## src/rtl/dip_result_collector.sv

```systemverilog
// dip_result_collector
// Collects N consecutive N-wide result rows from the DiP array's bottom PE row
// into an N x N tile. Two tile banks are used ping-pong style so that filling
// one bank and draining the other over valid/ready can overlap.
module dip_result_collector #(
    parameter int N    = 4,
    parameter bit RELU = 1'b0,
    localparam int IW  = (N > 1) ? $clog2(N) : 1
) (
    input  logic                 clk,
    input  logic                 rst_n,
    input  logic                 clear,
    input  logic                 in_valid,
    input  logic [N-1:0][23:0]   psum_in,
    output logic                 out_valid,
    input  logic                 out_ready,
    output logic [N-1:0][23:0]   out_row,
    output logic [IW-1:0]        out_row_idx,
    output logic                 out_last,
    output logic                 overflow,
    output logic                 busy
);

    // Write-side and read-side pointers, per-bank full flags, sticky drop flag
    logic                 wr_bank_r;
    logic [IW-1:0]        wr_row_r;
    logic                 rd_bank_r;
    logic [IW-1:0]        rd_row_r;
    logic [1:0]           full_r;
    logic                 overflow_r;

    // Tile storage; contents are deliberately not reset
    logic [N-1:0][23:0]   mem_r [2][N];

    logic                 wr_en_s;
    logic                 drop_s;
    logic                 rd_fire_s;
    logic                 wr_last_s;
    logic                 rd_last_s;
    logic [1:0]           full_next_s;

    // Optional clamp of negative (signed 24-bit) elements to zero
    function automatic logic [N-1:0][23:0] relu_row(input logic [N-1:0][23:0] row);
        logic [N-1:0][23:0] res;
        for (int k = 0; k < N; k++) begin
            if (RELU && row[k][23]) begin
                res[k] = 24'd0;
            end else begin
                res[k] = row[k];
            end
        end
        return res;
    endfunction

    // Handshake decode and next full-flag computation (all from pre-edge state)
    always_comb begin
        wr_last_s   = (wr_row_r == IW'(N - 1));
        rd_last_s   = (rd_row_r == IW'(N - 1));
        wr_en_s     = in_valid & ~clear & ~full_r[wr_bank_r];
        drop_s      = in_valid & ~clear &  full_r[wr_bank_r];
        rd_fire_s   = full_r[rd_bank_r] & out_ready & ~clear;
        full_next_s = full_r;
        // A write can only set an empty bank and a drain can only clear a
        // full one, so the two updates never target the same bank.
        if (wr_en_s && wr_last_s) begin
            full_next_s[wr_bank_r] = 1'b1;
        end else begin
            full_next_s[wr_bank_r] = full_r[wr_bank_r];
        end
        if (rd_fire_s && rd_last_s) begin
            full_next_s[rd_bank_r] = 1'b0;
        end else begin
            full_next_s[rd_bank_r] = full_next_s[rd_bank_r];
        end
    end

    // Control state: pointers, full flags and overflow, with async reset and sync clear
    always_ff @(posedge clk or negedge rst_n) begin
        if (!rst_n) begin
            wr_bank_r  <= 1'b0;
            wr_row_r   <= '0;
            rd_bank_r  <= 1'b0;
            rd_row_r   <= '0;
            full_r     <= 2'b00;
            overflow_r <= 1'b0;
        end else if (clear) begin
            wr_bank_r  <= 1'b0;
            wr_row_r   <= '0;
            rd_bank_r  <= 1'b0;
            rd_row_r   <= '0;
            full_r     <= 2'b00;
            overflow_r <= 1'b0;
        end else begin
            if (wr_en_s) begin
                if (wr_last_s) begin
                    wr_row_r  <= '0;
                    wr_bank_r <= ~wr_bank_r;
                end else begin
                    wr_row_r  <= wr_row_r + IW'(1);
                end
            end
            if (drop_s) begin
                overflow_r <= 1'b1;
            end
            if (rd_fire_s) begin
                if (rd_last_s) begin
                    rd_row_r  <= '0;
                    rd_bank_r <= ~rd_bank_r;
                end else begin
                    rd_row_r  <= rd_row_r + IW'(1);
                end
            end
            full_r <= full_next_s;
        end
    end

    // Row capture into the bank/row currently being filled
    always_ff @(posedge clk) begin
        if (wr_en_s) begin
            mem_r[wr_bank_r][wr_row_r] <= relu_row(psum_in);
        end
    end

    assign out_valid   = full_r[rd_bank_r];
    assign out_row     = mem_r[rd_bank_r][rd_row_r];
    assign out_row_idx = rd_row_r;
    assign out_last    = full_r[rd_bank_r] & rd_last_s;
    assign overflow    = overflow_r;
    assign busy        = full_r[0] | full_r[1] | (wr_row_r != '0);

endmodule

```

## config.mk

```make
export PLATFORM = asap7
export DESIGN_NAME = dip_result_collector
export DESIGN_NICKNAME = d
export VERILOG_FILES = /design/src/rtl/dip_result_collector.sv
export SDC_FILE = /design/constraint.sdc
export NUM_CORES = 1
export LEC_CHECK = 0
export BUFFER_PORTS_ARGS = -buffer_cell BUFx2_ASAP7_75t_R
export CORE_MARGIN = 1
export CORE_UTILIZATION = 35
export CORNER = BC
export DETAILED_ROUTE_END_ITERATION = 6
export GPL_TIMING_DRIVEN = 1
export PLACE_DENSITY = 0.6
export SLEW_MARGIN = 30
export SYNTH_ARGS = -nofsm -noshare
export SYNTH_HDL_FRONTEND = slang
export SYNTH_SLANG_ARGS = --single-unit
```

## constraint.sdc

```tcl
# times in ps, capacitances in fF
create_clock -name clk -period 363 [get_ports clk]
set_clock_uncertainty 5 [all_clocks]
set_input_delay 72.6 -clock clk [delete_from_list [all_inputs] [get_ports clk]]
set_output_delay 72.6 -clock clk [all_outputs]
set_load 0.5 [all_outputs]
```

# Word-level counts from Yosys, hierarchy flattened
# Memory sizes are Yosys's and may differ from the RTL's.
# Index checks and enable logic that the tools add are counted.
op_classes:
  reduce_logical: 13
  order_cmp: 7
  mux: 36
  addsub: 2
  bitwise_logic: 17
  eq_ne: 2
ops:
  columns: ["cell", "count"]
  rows:
  - ["384-bit 2-to-1 mux", 1]
  - ["96-bit 2-to-1 mux", 3]
  - ["96-bit binary-select mux with 2-bit select", 1]
  - ["96-bit demux with 2-bit select", 1]
  - ["2-bit 2-to-1 mux", 9]
  - ["1-bit 2-to-1 mux", 17]
  - ["2-bit nonzero test", 6]
  - ["1-bit AND", 6]
  - ["3-bit greater-or-equal comparator (second input constant)", 2]
  - ["2-bit NOT with 3-bit output", 2]
  - ["1-bit logical AND", 5]
  - ["2-bit by 1-bit adder with 2-bit output (second input constant)", 2]
  - ["2-bit bitwise mux", 2]
  - ["2-bit == test (second input constant)", 2]
  - ["1-bit by 2-bit < comparator with 1-bit output (second input constant)", 2]
  - ["1-bit NOT", 4]
  - ["2-bit AND reduction", 2]
  - ["3-bit by 1-bit < comparator with 1-bit output (second input constant)", 1]
  - ["2-bit AND", 1]
  - ["1-bit demux with 1-bit select", 2]
  - ["1-bit greater-or-equal comparator (second input constant)", 2]
  - ["2-bit NOT", 1]
  - ["1-bit bitwise OR", 2]
  - ["2-bit bitwise OR", 1]
totals:
  elab_cells: 84
  input_bits: 101
  output_inout_bits: 102
  memories: 1
  regBits: 9
  ramBits: 768
memory_table:
  columns: ["name", "words", "word_bits", "rd", "rd_clocked_by_memory_dff", "wr", "line_no", "rtl"]
  rows:
  - ["mem_r", 2, 384, 1, 0, 1, "33", "logic [N-1:0][23:0] mem_r [2][N];"]

# Depth between registers and ports, before layout
# Gate-level depths: netlist of the first run.
depth:
  ltp_word: 11
  mapped_depth: 8
  depth_no_buf: 4

# Least setup slack after synthesis of the first run
# No wires, ideal clock.
synth_timing:
  path_kind: "flip-flop to output port"
  from: "register rd_row_r[0], in the netlist out_row_idx[0]"
  to: "output port out_row[90] (netlist name)"
  slack_ps: 113.3
  arrival_time_ps: 172.1
  stages_incl_launch_ff: 6
  t_required_ps: 285.4
  path_buffers: 2
  path_cell_list: "DFFASRHQNx1 > BUFx3 > NOR2x1 > BUFx2 > OA211x2 > OR4x1"
synth_rtl:
  columns: ["item", "line_no", "rtl"]
  rows:
  - ["from (decl)", "28", "logic [IW-1:0] rd_row_r;"]
  - ["from (signal assigned)", "110", "rd_row_r <= rd_row_r + IW'(1);"]
  - ["to (decl)", "17", "output logic [N-1:0][23:0] out_row,"]

==> results of run 1 <==
## kinds of logic after synthesis
| kind of cell | after synthesis | synth area share [%] |
|---|---|---|
| buf+inv | 558 | 8.06 |
| simple gates | 1238 | 21.8 |
| flops | 777 | 45.0 |
| other cells | 1 | 0.00866 |
| compound gates | 1264 | 25.1 |
## timing repair
item	4_1_cts	5_1_grt
gates resized for setup	138	94
endpoints found under the hold margin	9	0
setup buffers	27	27
setup endpoints to repair	97	96
gates cloned	22	18
pin swaps	30	37
hold buffers	2	0
## worst paths after layout
check | cells after the start | endpoint | startpoint | slack, ps
max | 7 | out_row[23] | out_row_idx[0]$_DFFE_PN0P_ | 0.03
min | 2 | mem_r[1][231]$_DFFE_PP_ | psum_in[39] | 8
max reg2reg | 5 | mem_r[1][4]$_DFFE_PP_ | wr_row_r[1]$_DFFE_PN0P_ | 81
min reg2reg | 2 | mem_r[1][305]$_DFFE_PP_ | mem_r[1][305]$_DFFE_PP_ | 39
max in group asynchronous | 3 | rd_bank_r$_DFFE_PN0P_ | rst_n | 322
min in group asynchronous | 3 | overflow$_DFFE_PN0P_ | rst_n | 13
## where the power goes
group | internal [W] | total, W | switching (W)
combinational | 0.00131 | 0.00206 | 0.000747
clock | 0.00139 | 0.00259 | 0.00119
sequential | 0.00421 | 0.00465 | 0.000441
## placed cells by master, fill, tap and decap left out, drive strengths merged, types with 2 or more instances in the layout
cell type and instances:
AND2 253, AND3 100, AND4 3, AND5 6
AO21 870, AO22 49, AOI221 49, BUF 457
DFFASRHQN 9, DFFHQN 768, INV 259, NAND2 292
NOR2 532, OA21 101, OA211 192, OAI21 2
OR2 2, OR4 48, OR5 2, TIEHI 9
## metrics by stage
step	total power, W	cell area (µm²)	cells	util (%)
2_1_floorplan	0.00644	506	3846	-
3_3_place_gp	0.00676	513	4189	35.7
3_5_place_dp	0.00676	513	4189	35.7
4_1_cts	0.00930	543	4313	37.8
5_1_grt	0.00953	551	4357	38.4
6_report	0.00929	551	4357	38.4
## layout make-up
type,count,area [µm²],area share (%)
clock buffers,66,17.8,3.24
tie cells,9,0.394,0.0714
multi-input cells,2504,239,43.5
repair inverters,1,0.0875,0.0159
flip-flops and latches,777,227,41.3
inverters,250,11.2,2.03
clock inverters,8,0.787,0.143
repair buffers,391,43.7,7.92
well taps,351,10.2,1.86
## registers in the layout (all words and copies together) (netlist names)
register / flops
mem_r: 768
full_r: 2
out_row_idx: 2
wr_row_r: 2
overflow: 1
rd_bank_r: 1
wr_bank_r: 1
## per-layer routing
metal / GRT usage [%] / up-vias / part of all wire [%]
M7: 0 / - / 0
M6: 0 / 0 / 0
M5: 1.83 / 2 / 2.6
M4: 1.65 / 193 / 8.3
M3: 16.9 / 1783 / 45
M2: 23.4 / 19400 / 44
M1: - / 13100 / -
==> out/metrics.cfg, run 1 <==
[status]
status=complete, no violations

[worst_setup_path]
path_cells=BUFx3 -> BUFx6f -> AND2x6 -> BUFx12f -> OA211x2 -> OR4x1 -> BUFx3
slowest_stage=DFFASRHQNx1
end_kind=output port
cp-start-kind=flop
worstPathMaxFanout=12
cp.arrival_ps=285
crit_buf_inv=4
slowest_delay_ps=45
path_delay_family=buffers and inverters
crit_top_cell=BUFx3
path_class=reg2out
required_ps=285

[timing]
relSlewSlack_pct=40.0
tns_ps=0
whs_ps=8.49
post-route-period-util_pct=100
worst_pin_slew_ps=192
max_freq_mhz=2760
period_needed_ps=363
hold_viol=0
maxSlewViolCount=0
rsz0062_at_grt=true
setup_violations=0
setup_ws_ps=0.0273

[placement]
place_ws_ps=47.5
hpwlAfterDp_mm=7.11
gp_congestion=0.535
port_buffers=202

[cts]
clock-sinks=777
tritoncts=built
path_clk_slew_ps=22
cts.root.buffer_cell=BUFx8
insertion_delay_ps=79
clockBufferDepth=3
numCtsBuffers=43
h-tree-depth=2

[route]
wirelength_mm=12.8
drt-m2-wl_mm=5.66
post_drt_wl_per_cell_um=2.94
drtIter0Drc=739
drtPass1Iterations=6
drc=0
detail-route-antenna-nets=0
dr_total_vias=34400
m4WireLength_mm=1.06
viasPerCell=7.90
wl_m3_mm=5.75

[synthesis]
yosys-top-cells-count=AO21x1, DFFHQNx1, NOR2x1, NAND2x1, AND2x2
yosys.area.top_type=DFFHQNx1
synthArstFlopShare_pct=1.16
ys_seq_area_share_pct=45.0
yosysTopAreaCellShare_pct=44.3
ys_seq_elements=777
synth_cells=3838
synth_area_per_cell_um2=0.132
synthesis.area_um2=505
yosysMostFrequentCell=AO21x1
synth.distinct_cells=33
synthFlopType=DFFHQNx1
synthTopCellsByArea=DFFHQNx1, AO21x1, NOR2x1
yosysWarnings=1

[grt]
grt_max_degree=97
grt_pass1_wl_mm=18.0
grt_overflow=0
first_global_vias=29500
grt_use_total_pct=8.94

[floorplanning]
core_region_area_um2=1430
fp.dieArea_um2=1600
die_h_um=40.0
rows=140
dieWidth_um=40.0
start_util_pct=35.2
io_pins=203

[final_layout]
diodes=0
nets=4078
syn_to_final_growth_pct=9.06
nFillCells=6661
drive_gt1_share_pct=28.3

[pwr]
power.leakage_nw=382
vdd_drop_max_mv=8.94
cellPowerDensity_nw_per_um2=16900

[job]
cap_viol_max_count=0

[min_path]
hold_path_class=in2reg

Power figures use the tool's default switching activity.
==> run 2, diff against run 1 <==
--- a/config.mk
+++ b/config.mk
@@ -14,2 +14,3 @@
 export PLACE_DENSITY = 0.6
+export SETUP_SLACK_MARGIN = 15.0
 export SLEW_MARGIN = 30
--- a/constraint.sdc
+++ b/constraint.sdc
@@ -5,2 +5,2 @@
 set_output_delay 72.6 -clock clk [all_outputs]
-set_load 0.5 [all_outputs]
+set_load 1 [all_outputs]
==> run 2 against run 1 <==
The run now ends with slew limit, setup timing unresolved. Count of clock-buffer cells in the layout increased by 1. Clock power increased by 3%. Critical path depth increased by 1. Die area did not move. Maximum frequency is 1.9% lower. Core utilization is 0.72 points higher. Wire length increased by 1.2%. Cell count rose by 0.80%. Setup slack got worse by 7.1 ps. Flip-flop and latch count did not move.
==> out/metrics.cfg, run 2 (synthesis results as in run 1) <==
[status]
status=finished with violations
violations=slew limit, setup timing

[job]
cap_viol_max_count=0

[route]
post_drt_wl_per_cell_um=2.95
detail-route-antenna-nets=0
m4WireLength_um=985
dr_total_vias=34500
wirelength_mm=13.0
drtPass1Iterations=4
drc=0
drt-m2-wl_mm=5.70
wl_m3_mm=5.93
drtIter0Drc=789
viasPerCell=7.85

[floorplanning]
start_util_pct=35.2
die_h_um=40.0
io_pins=203
dieWidth_um=40.0
core_region_area_um2=1430
fp.dieArea_um2=1600
rows=140

[cts]
h-tree-depth=2
clock-sinks=777
cts.root.buffer_cell=BUFx8
clockBufferDepth=3
tritoncts=built
numCtsBuffers=43
insertion_delay_ps=80
path_clk_slew_ps=19

[timing]
post-route-period-util_pct=102
period_needed_ps=370
setup_ws_ps=-7.11
relSlewSlack_pct=-12.4
max_freq_mhz=2700
setup_violations=38
rsz0062_at_grt=true
worst_pin_slew_ps=360
maxSlewViolCount=26
hold_viol=0

[grt]
grt_pass1_wl_mm=18.0
grt_max_degree=83
first_global_vias=29300
grt_overflow=0
grt_use_total_pct=8.96

[final_layout]
diodes=0
design_area_um2=561
final_cells=4392
nFillCells=6746
most-common-layout-cells=AO21x1, DFFHQNx1, NOR2x1, NAND2x1, INVx1
drive_gt1_share_pct=29.3
layout_commonest_cell=AO21x1
largest_reg_flops=768
syn_to_final_growth_pct=11.1
nets=4109
top_register=mem_r
regArea_um2=227
multiInputGateArea_um2=242

[placement]
dp_cells=4190
hpwlAfterDp_mm=7.12
place_area_um2=512
port_buffers=202
gp_congestion=0.546

[worst_setup_path]
cp-start-kind=flop
slowest_stage=DFFASRHQNx1
slowest_delay_ps=47
required_ps=285
crit_buf_inv=5
path_cells=BUFx6f -> BUFx6f -> NOR2x2 -> BUFx6f -> BUFx12f -> OA211x2 -> OR4x1 -> BUFx3
crit_top_cell=BUFx6f
path_class=reg2out
path_delay_family=buffers and inverters
end_kind=output port
worstPathMaxFanout=11
cp.arrival_ps=293

[pwr]
cellPowerDensity_nw_per_um2=16800
power.leakage_nw=398
vdd_drop_max_mv=8.22

[min_path]
hold_path_class=in2reg

==> run 2: changes by cell type in the layout (fill, tap and decap cells not counted), moves of 17 or more <==
cell,delta
AND2x4,+38
AO22x2,+17
AND2x2,-35
BUFx12f,+17
BUFx3,+45
AO22x1,-17
BUFx2,-44
==> run 2: metal layers <==
layer	track usage, %	vias to the layer above	part of all wire [%]
M7	0	-	0
M6	0	0	0
M5	1.85	0	2.7
M4	1.60	205	7.6
M3	17.3	1658	46
M2	23.0	19500	44
M1	-	13200	-
==> run 2: worst paths after layout <==
path / startpoint / depth (start not counted) / to / slack [ps]
worst max-delay path: out_row_idx[0]$_DFFE_PN0P_ / 8 / out_row[73] / -7
worst min-delay path: psum_in[13] / 2 / mem_r[0][109]$_DFFE_PP_ / 8
worst max register to register: wr_row_r[1]$_DFFE_PN0P_ / 5 / mem_r[1][189]$_DFFE_PP_ / 16
worst min register to register: mem_r[1][336]$_DFFE_PP_ / 2 / mem_r[1][336]$_DFFE_PP_ / 39
max in group asynchronous: rst_n / 3 / full_r[0]$_DFF_PN0_ / 325
min in group asynchronous: rst_n / 3 / out_row_idx[1]$_DFFE_PN0P_ / 11
==> run 2: timing repair <==
action,CTS,global route
endpoints found under the setup margin,96,97
pin swaps,64,89
endpoints found under the hold margin,51,0
setup buffers,35,32
gates cloned,16,27
gates resized for setup,178,218
hold buffers,14,0
==> run 2: worst register-to-register path, stage delays in order, from the launching register on <==
cell	delay [ps]
DFFASRHQNx1	71
INVx1	28
AND2x2	40
NAND2x2	13
BUFx6f	20
AO21x2	162
==> run 2: metrics by stage <==
step	TNS [ps]	total power (W)	hold WS, ps	worst slack, ps	util [%]
after floorplan	0	0.00646	37.8	111	-
final	-109	0.00944	7.88	-7.11	39.1
after global routing	-1140	0.00969	1.34	-21.0	39.1
after global placement	0	0.00678	38.8	45.9	35.7
after detailed placement	0	0.00679	38.7	44.9	35.7
after CTS	-396	0.00942	0.213	-11.3	38.0
==> run 2: power by group <==
part           switching (W)  internal (W)
logic               0.000775       0.00136
clock network        0.00122       0.00143
registers           0.000446       0.00420
total                0.00244       0.00700
==> run 2: area by class of cell <==
type / instances / share of cell area, %
well taps: 351 / 1.82
clock buffers: 67 / 3.24
clock inverters: 11 / 0.364
repair buffers: 422 / 8.90
multi-input cells: 2505 / 43.1
inverters: 250 / 2.00
tie cells: 9 / 0.0701
flip-flops and latches: 777 / 40.5
==> run 3, diff against run 2 <==
- CELL_PAD_IN_SITES_DETAIL_PLACEMENT: unset -> 2
- CELL_PAD_IN_SITES_GLOBAL_PLACEMENT: unset -> 2
- PLACE_DENSITY: 0.6 -> 0.78
- SKIP_CTS_REPAIR_TIMING: unset -> 1
==> run 3 against run 2 <==
Critical endpoint is now out_row[75]. Die area unchanged. Count of clock-buffer cells in the layout increased by 2. Largest power group unchanged. Largest cell class unchanged. Cell count decreased by 1.2%. The flow finishes with violations (setup timing). Setup slack got worse by 24 ps. Highest routed layer unchanged. Via count about the same. Total power decreased by 2.7%.
==> out/metrics.cfg, run 3 (synthesis results as in run 1) <==
[status]
status=finished with violations
violations=setup timing

[timing]
maxSlewViolCount=0
max_freq_mhz=2540
relSlewSlack_pct=10.1
setup_ws_ps=-31.0
period_needed_ps=394
worst_pin_slew_ps=288
post-route-period-util_pct=109
setup_violations=82
rsz0062_at_grt=true
hold_viol=0

[route]
wirelength_mm=13.7
detail-route-antenna-nets=0
viasPerCell=7.95
dr_total_vias=34500
drtPass1Iterations=4
post_drt_wl_per_cell_um=3.15
drc=0
drtIter0Drc=641

[worst_setup_path]
crit_buf_inv=6
path_class=reg2out
required_ps=285
regToRegSetupSlack_ps=47
slowest_delay_ps=57
worstPathMaxFanout=10
path_delay_family=buffers and inverters
cp.arrival_ps=316
cp-start-kind=flop
slowest_stage=DFFASRHQNx1
path_cells=BUFx3 -> BUFx12f -> NOR2x2 -> BUFx6f -> BUFx6f -> BUFx12f -> OA211x2 -> OR4x1 -> BUFx3
end_kind=output port

[floorplanning]
start_util_pct=35.2
rows=140
dieWidth_um=40.0
fp.dieArea_um2=1600
core_region_area_um2=1430
die_h_um=40.0
io_pins=203

[placement]
port_buffers=202
hpwlAfterDp_mm=7.59
gp_congestion=0.540
dp_cells=4180

[grt]
grt_overflow=0
first_global_vias=31800
grt_max_degree=159
grt_pass1_wl_mm=18.6
grt_use_total_pct=9.18

[cts]
clock-sinks=777
clockBufferDepth=3
path_clk_slew_ps=21
tritoncts=built
numCtsBuffers=43
h-tree-depth=2
cts.root.buffer_cell=BUFx8
insertion_delay_ps=79

[final_layout]
top_register=mem_r
diodes=0
syn_to_final_growth_pct=8.49
largest_reg_flops=768
nFillCells=8043
most-common-layout-cells=AO21x1, DFFHQNx1, NOR2x1, NAND2x1, INVx1
regArea_um2=227
multiInputGateArea_um2=239
layout_commonest_cell=AO21x1
drive_gt1_share_pct=27.7
nets=4057
final_cells=4338

[pwr]
power_w=0.00919
vdd_drop_max_mv=7.00
power.leakage_nw=378
cellPowerDensity_nw_per_um2=16800

[job]
cap_viol_max_count=0

[min_path]
hold_path_class=in2reg

==> run 3: changes by cell type in the layout (fill, tap and decap cells not counted), moves of 4 or more <==
cell and change:
BUFx2 +22, AO22x1 +22, BUFx12f -12, NAND2x2 -4, NAND2x1 +4, AND2x4 -41
BUFx4f -10, BUFx6f -17, AND2x2 +39, AO22x2 -22, BUFx3 -28
==> run 3: metrics by stage <==
step | hold slack (ps) | setup slack [ps] | instance area (µm²) | utilization [%] | TNS, ps
floorplan | 37.8 | 111 | 506 | - | 0
global placement | 38.7 | 34.2 | 512 | 35.7 | 0
detailed placement | 39.0 | 32.8 | 512 | 35.7 | 0
CTS | -22.7 | -57.2 | 530 | 36.9 | -3928
global route | 1.38 | -42.5 | 548 | 38.2 | -2645
finish | 8.26 | -31.0 | 548 | 38.2 | -1272
==> run 3: final timing paths <==
| kind | from | end | depth (start not counted) |
|---|---|---|---|
| setup / recovery | out_row_idx[0]$_DFFE_PN0P_ | out_row[75] | 9 |
| hold / removal | psum_in[63] | mem_r[1][63]$_DFFE_PP_ | 2 |
| setup reg to reg | wr_row_r[0]$_DFFE_PN0P_ | mem_r[1][297]$_DFFE_PP_ | 5 |
| hold reg to reg | mem_r[1][338]$_DFFE_PP_ | mem_r[1][338]$_DFFE_PP_ | 2 |
| max in group asynchronous | rst_n | wr_row_r[1]$_DFFE_PN0P_ | 3 |
| min in group asynchronous | rst_n | out_row_idx[1]$_DFFE_PN0P_ | 3 |
==> run 3: per-layer routing <==
metal / routed length [µm] / part of all wire (%) / vias up / GRT usage (%)
M2: 5840 / 43 / 20000 / 22.2
M3: 6480 / 47 / 1266 / 18.5
M4: 933 / 6.8 / 205 / 1.92
M6: 0 / 0 / 0 / 0
M1: - / - / 13000 / -
M7: 0 / 0 / - / 0
M5: 410 / 3.0 / 0 / 2.10
==> run 3: layout make-up <==
| type | instances | share of cell area (%) |
|---|---|---|
| clock buffers | 69 | 2.98 |
| well taps | 351 | 1.87 |
| tie cells | 9 | 0.0718 |
| clock inverters | 7 | 0.258 |
| repair buffers | 371 | 7.74 |
| repair inverters | 1 | 0.0160 |
| flip-flops and latches | 777 | 41.5 |
| inverters | 250 | 2.03 |
| multi-input cells | 2503 | 43.6 |
==> run 3: worst reg2reg max path, delay by kind of cell (launching register included) <==
family	cells	stage delay (ps)
AO/OA/AOI/OAI	1	20
AND/OR/NAND/NOR	2	166
flip-flops	1	71
buffers and inverters	2	44
==> run 3: report_power, final <==
part,switching (W),internal [W]
sequential,0.000443,0.00421
clock,0.00119,0.00125
combinational,0.000782,0.00132
total,0.00241,0.00677
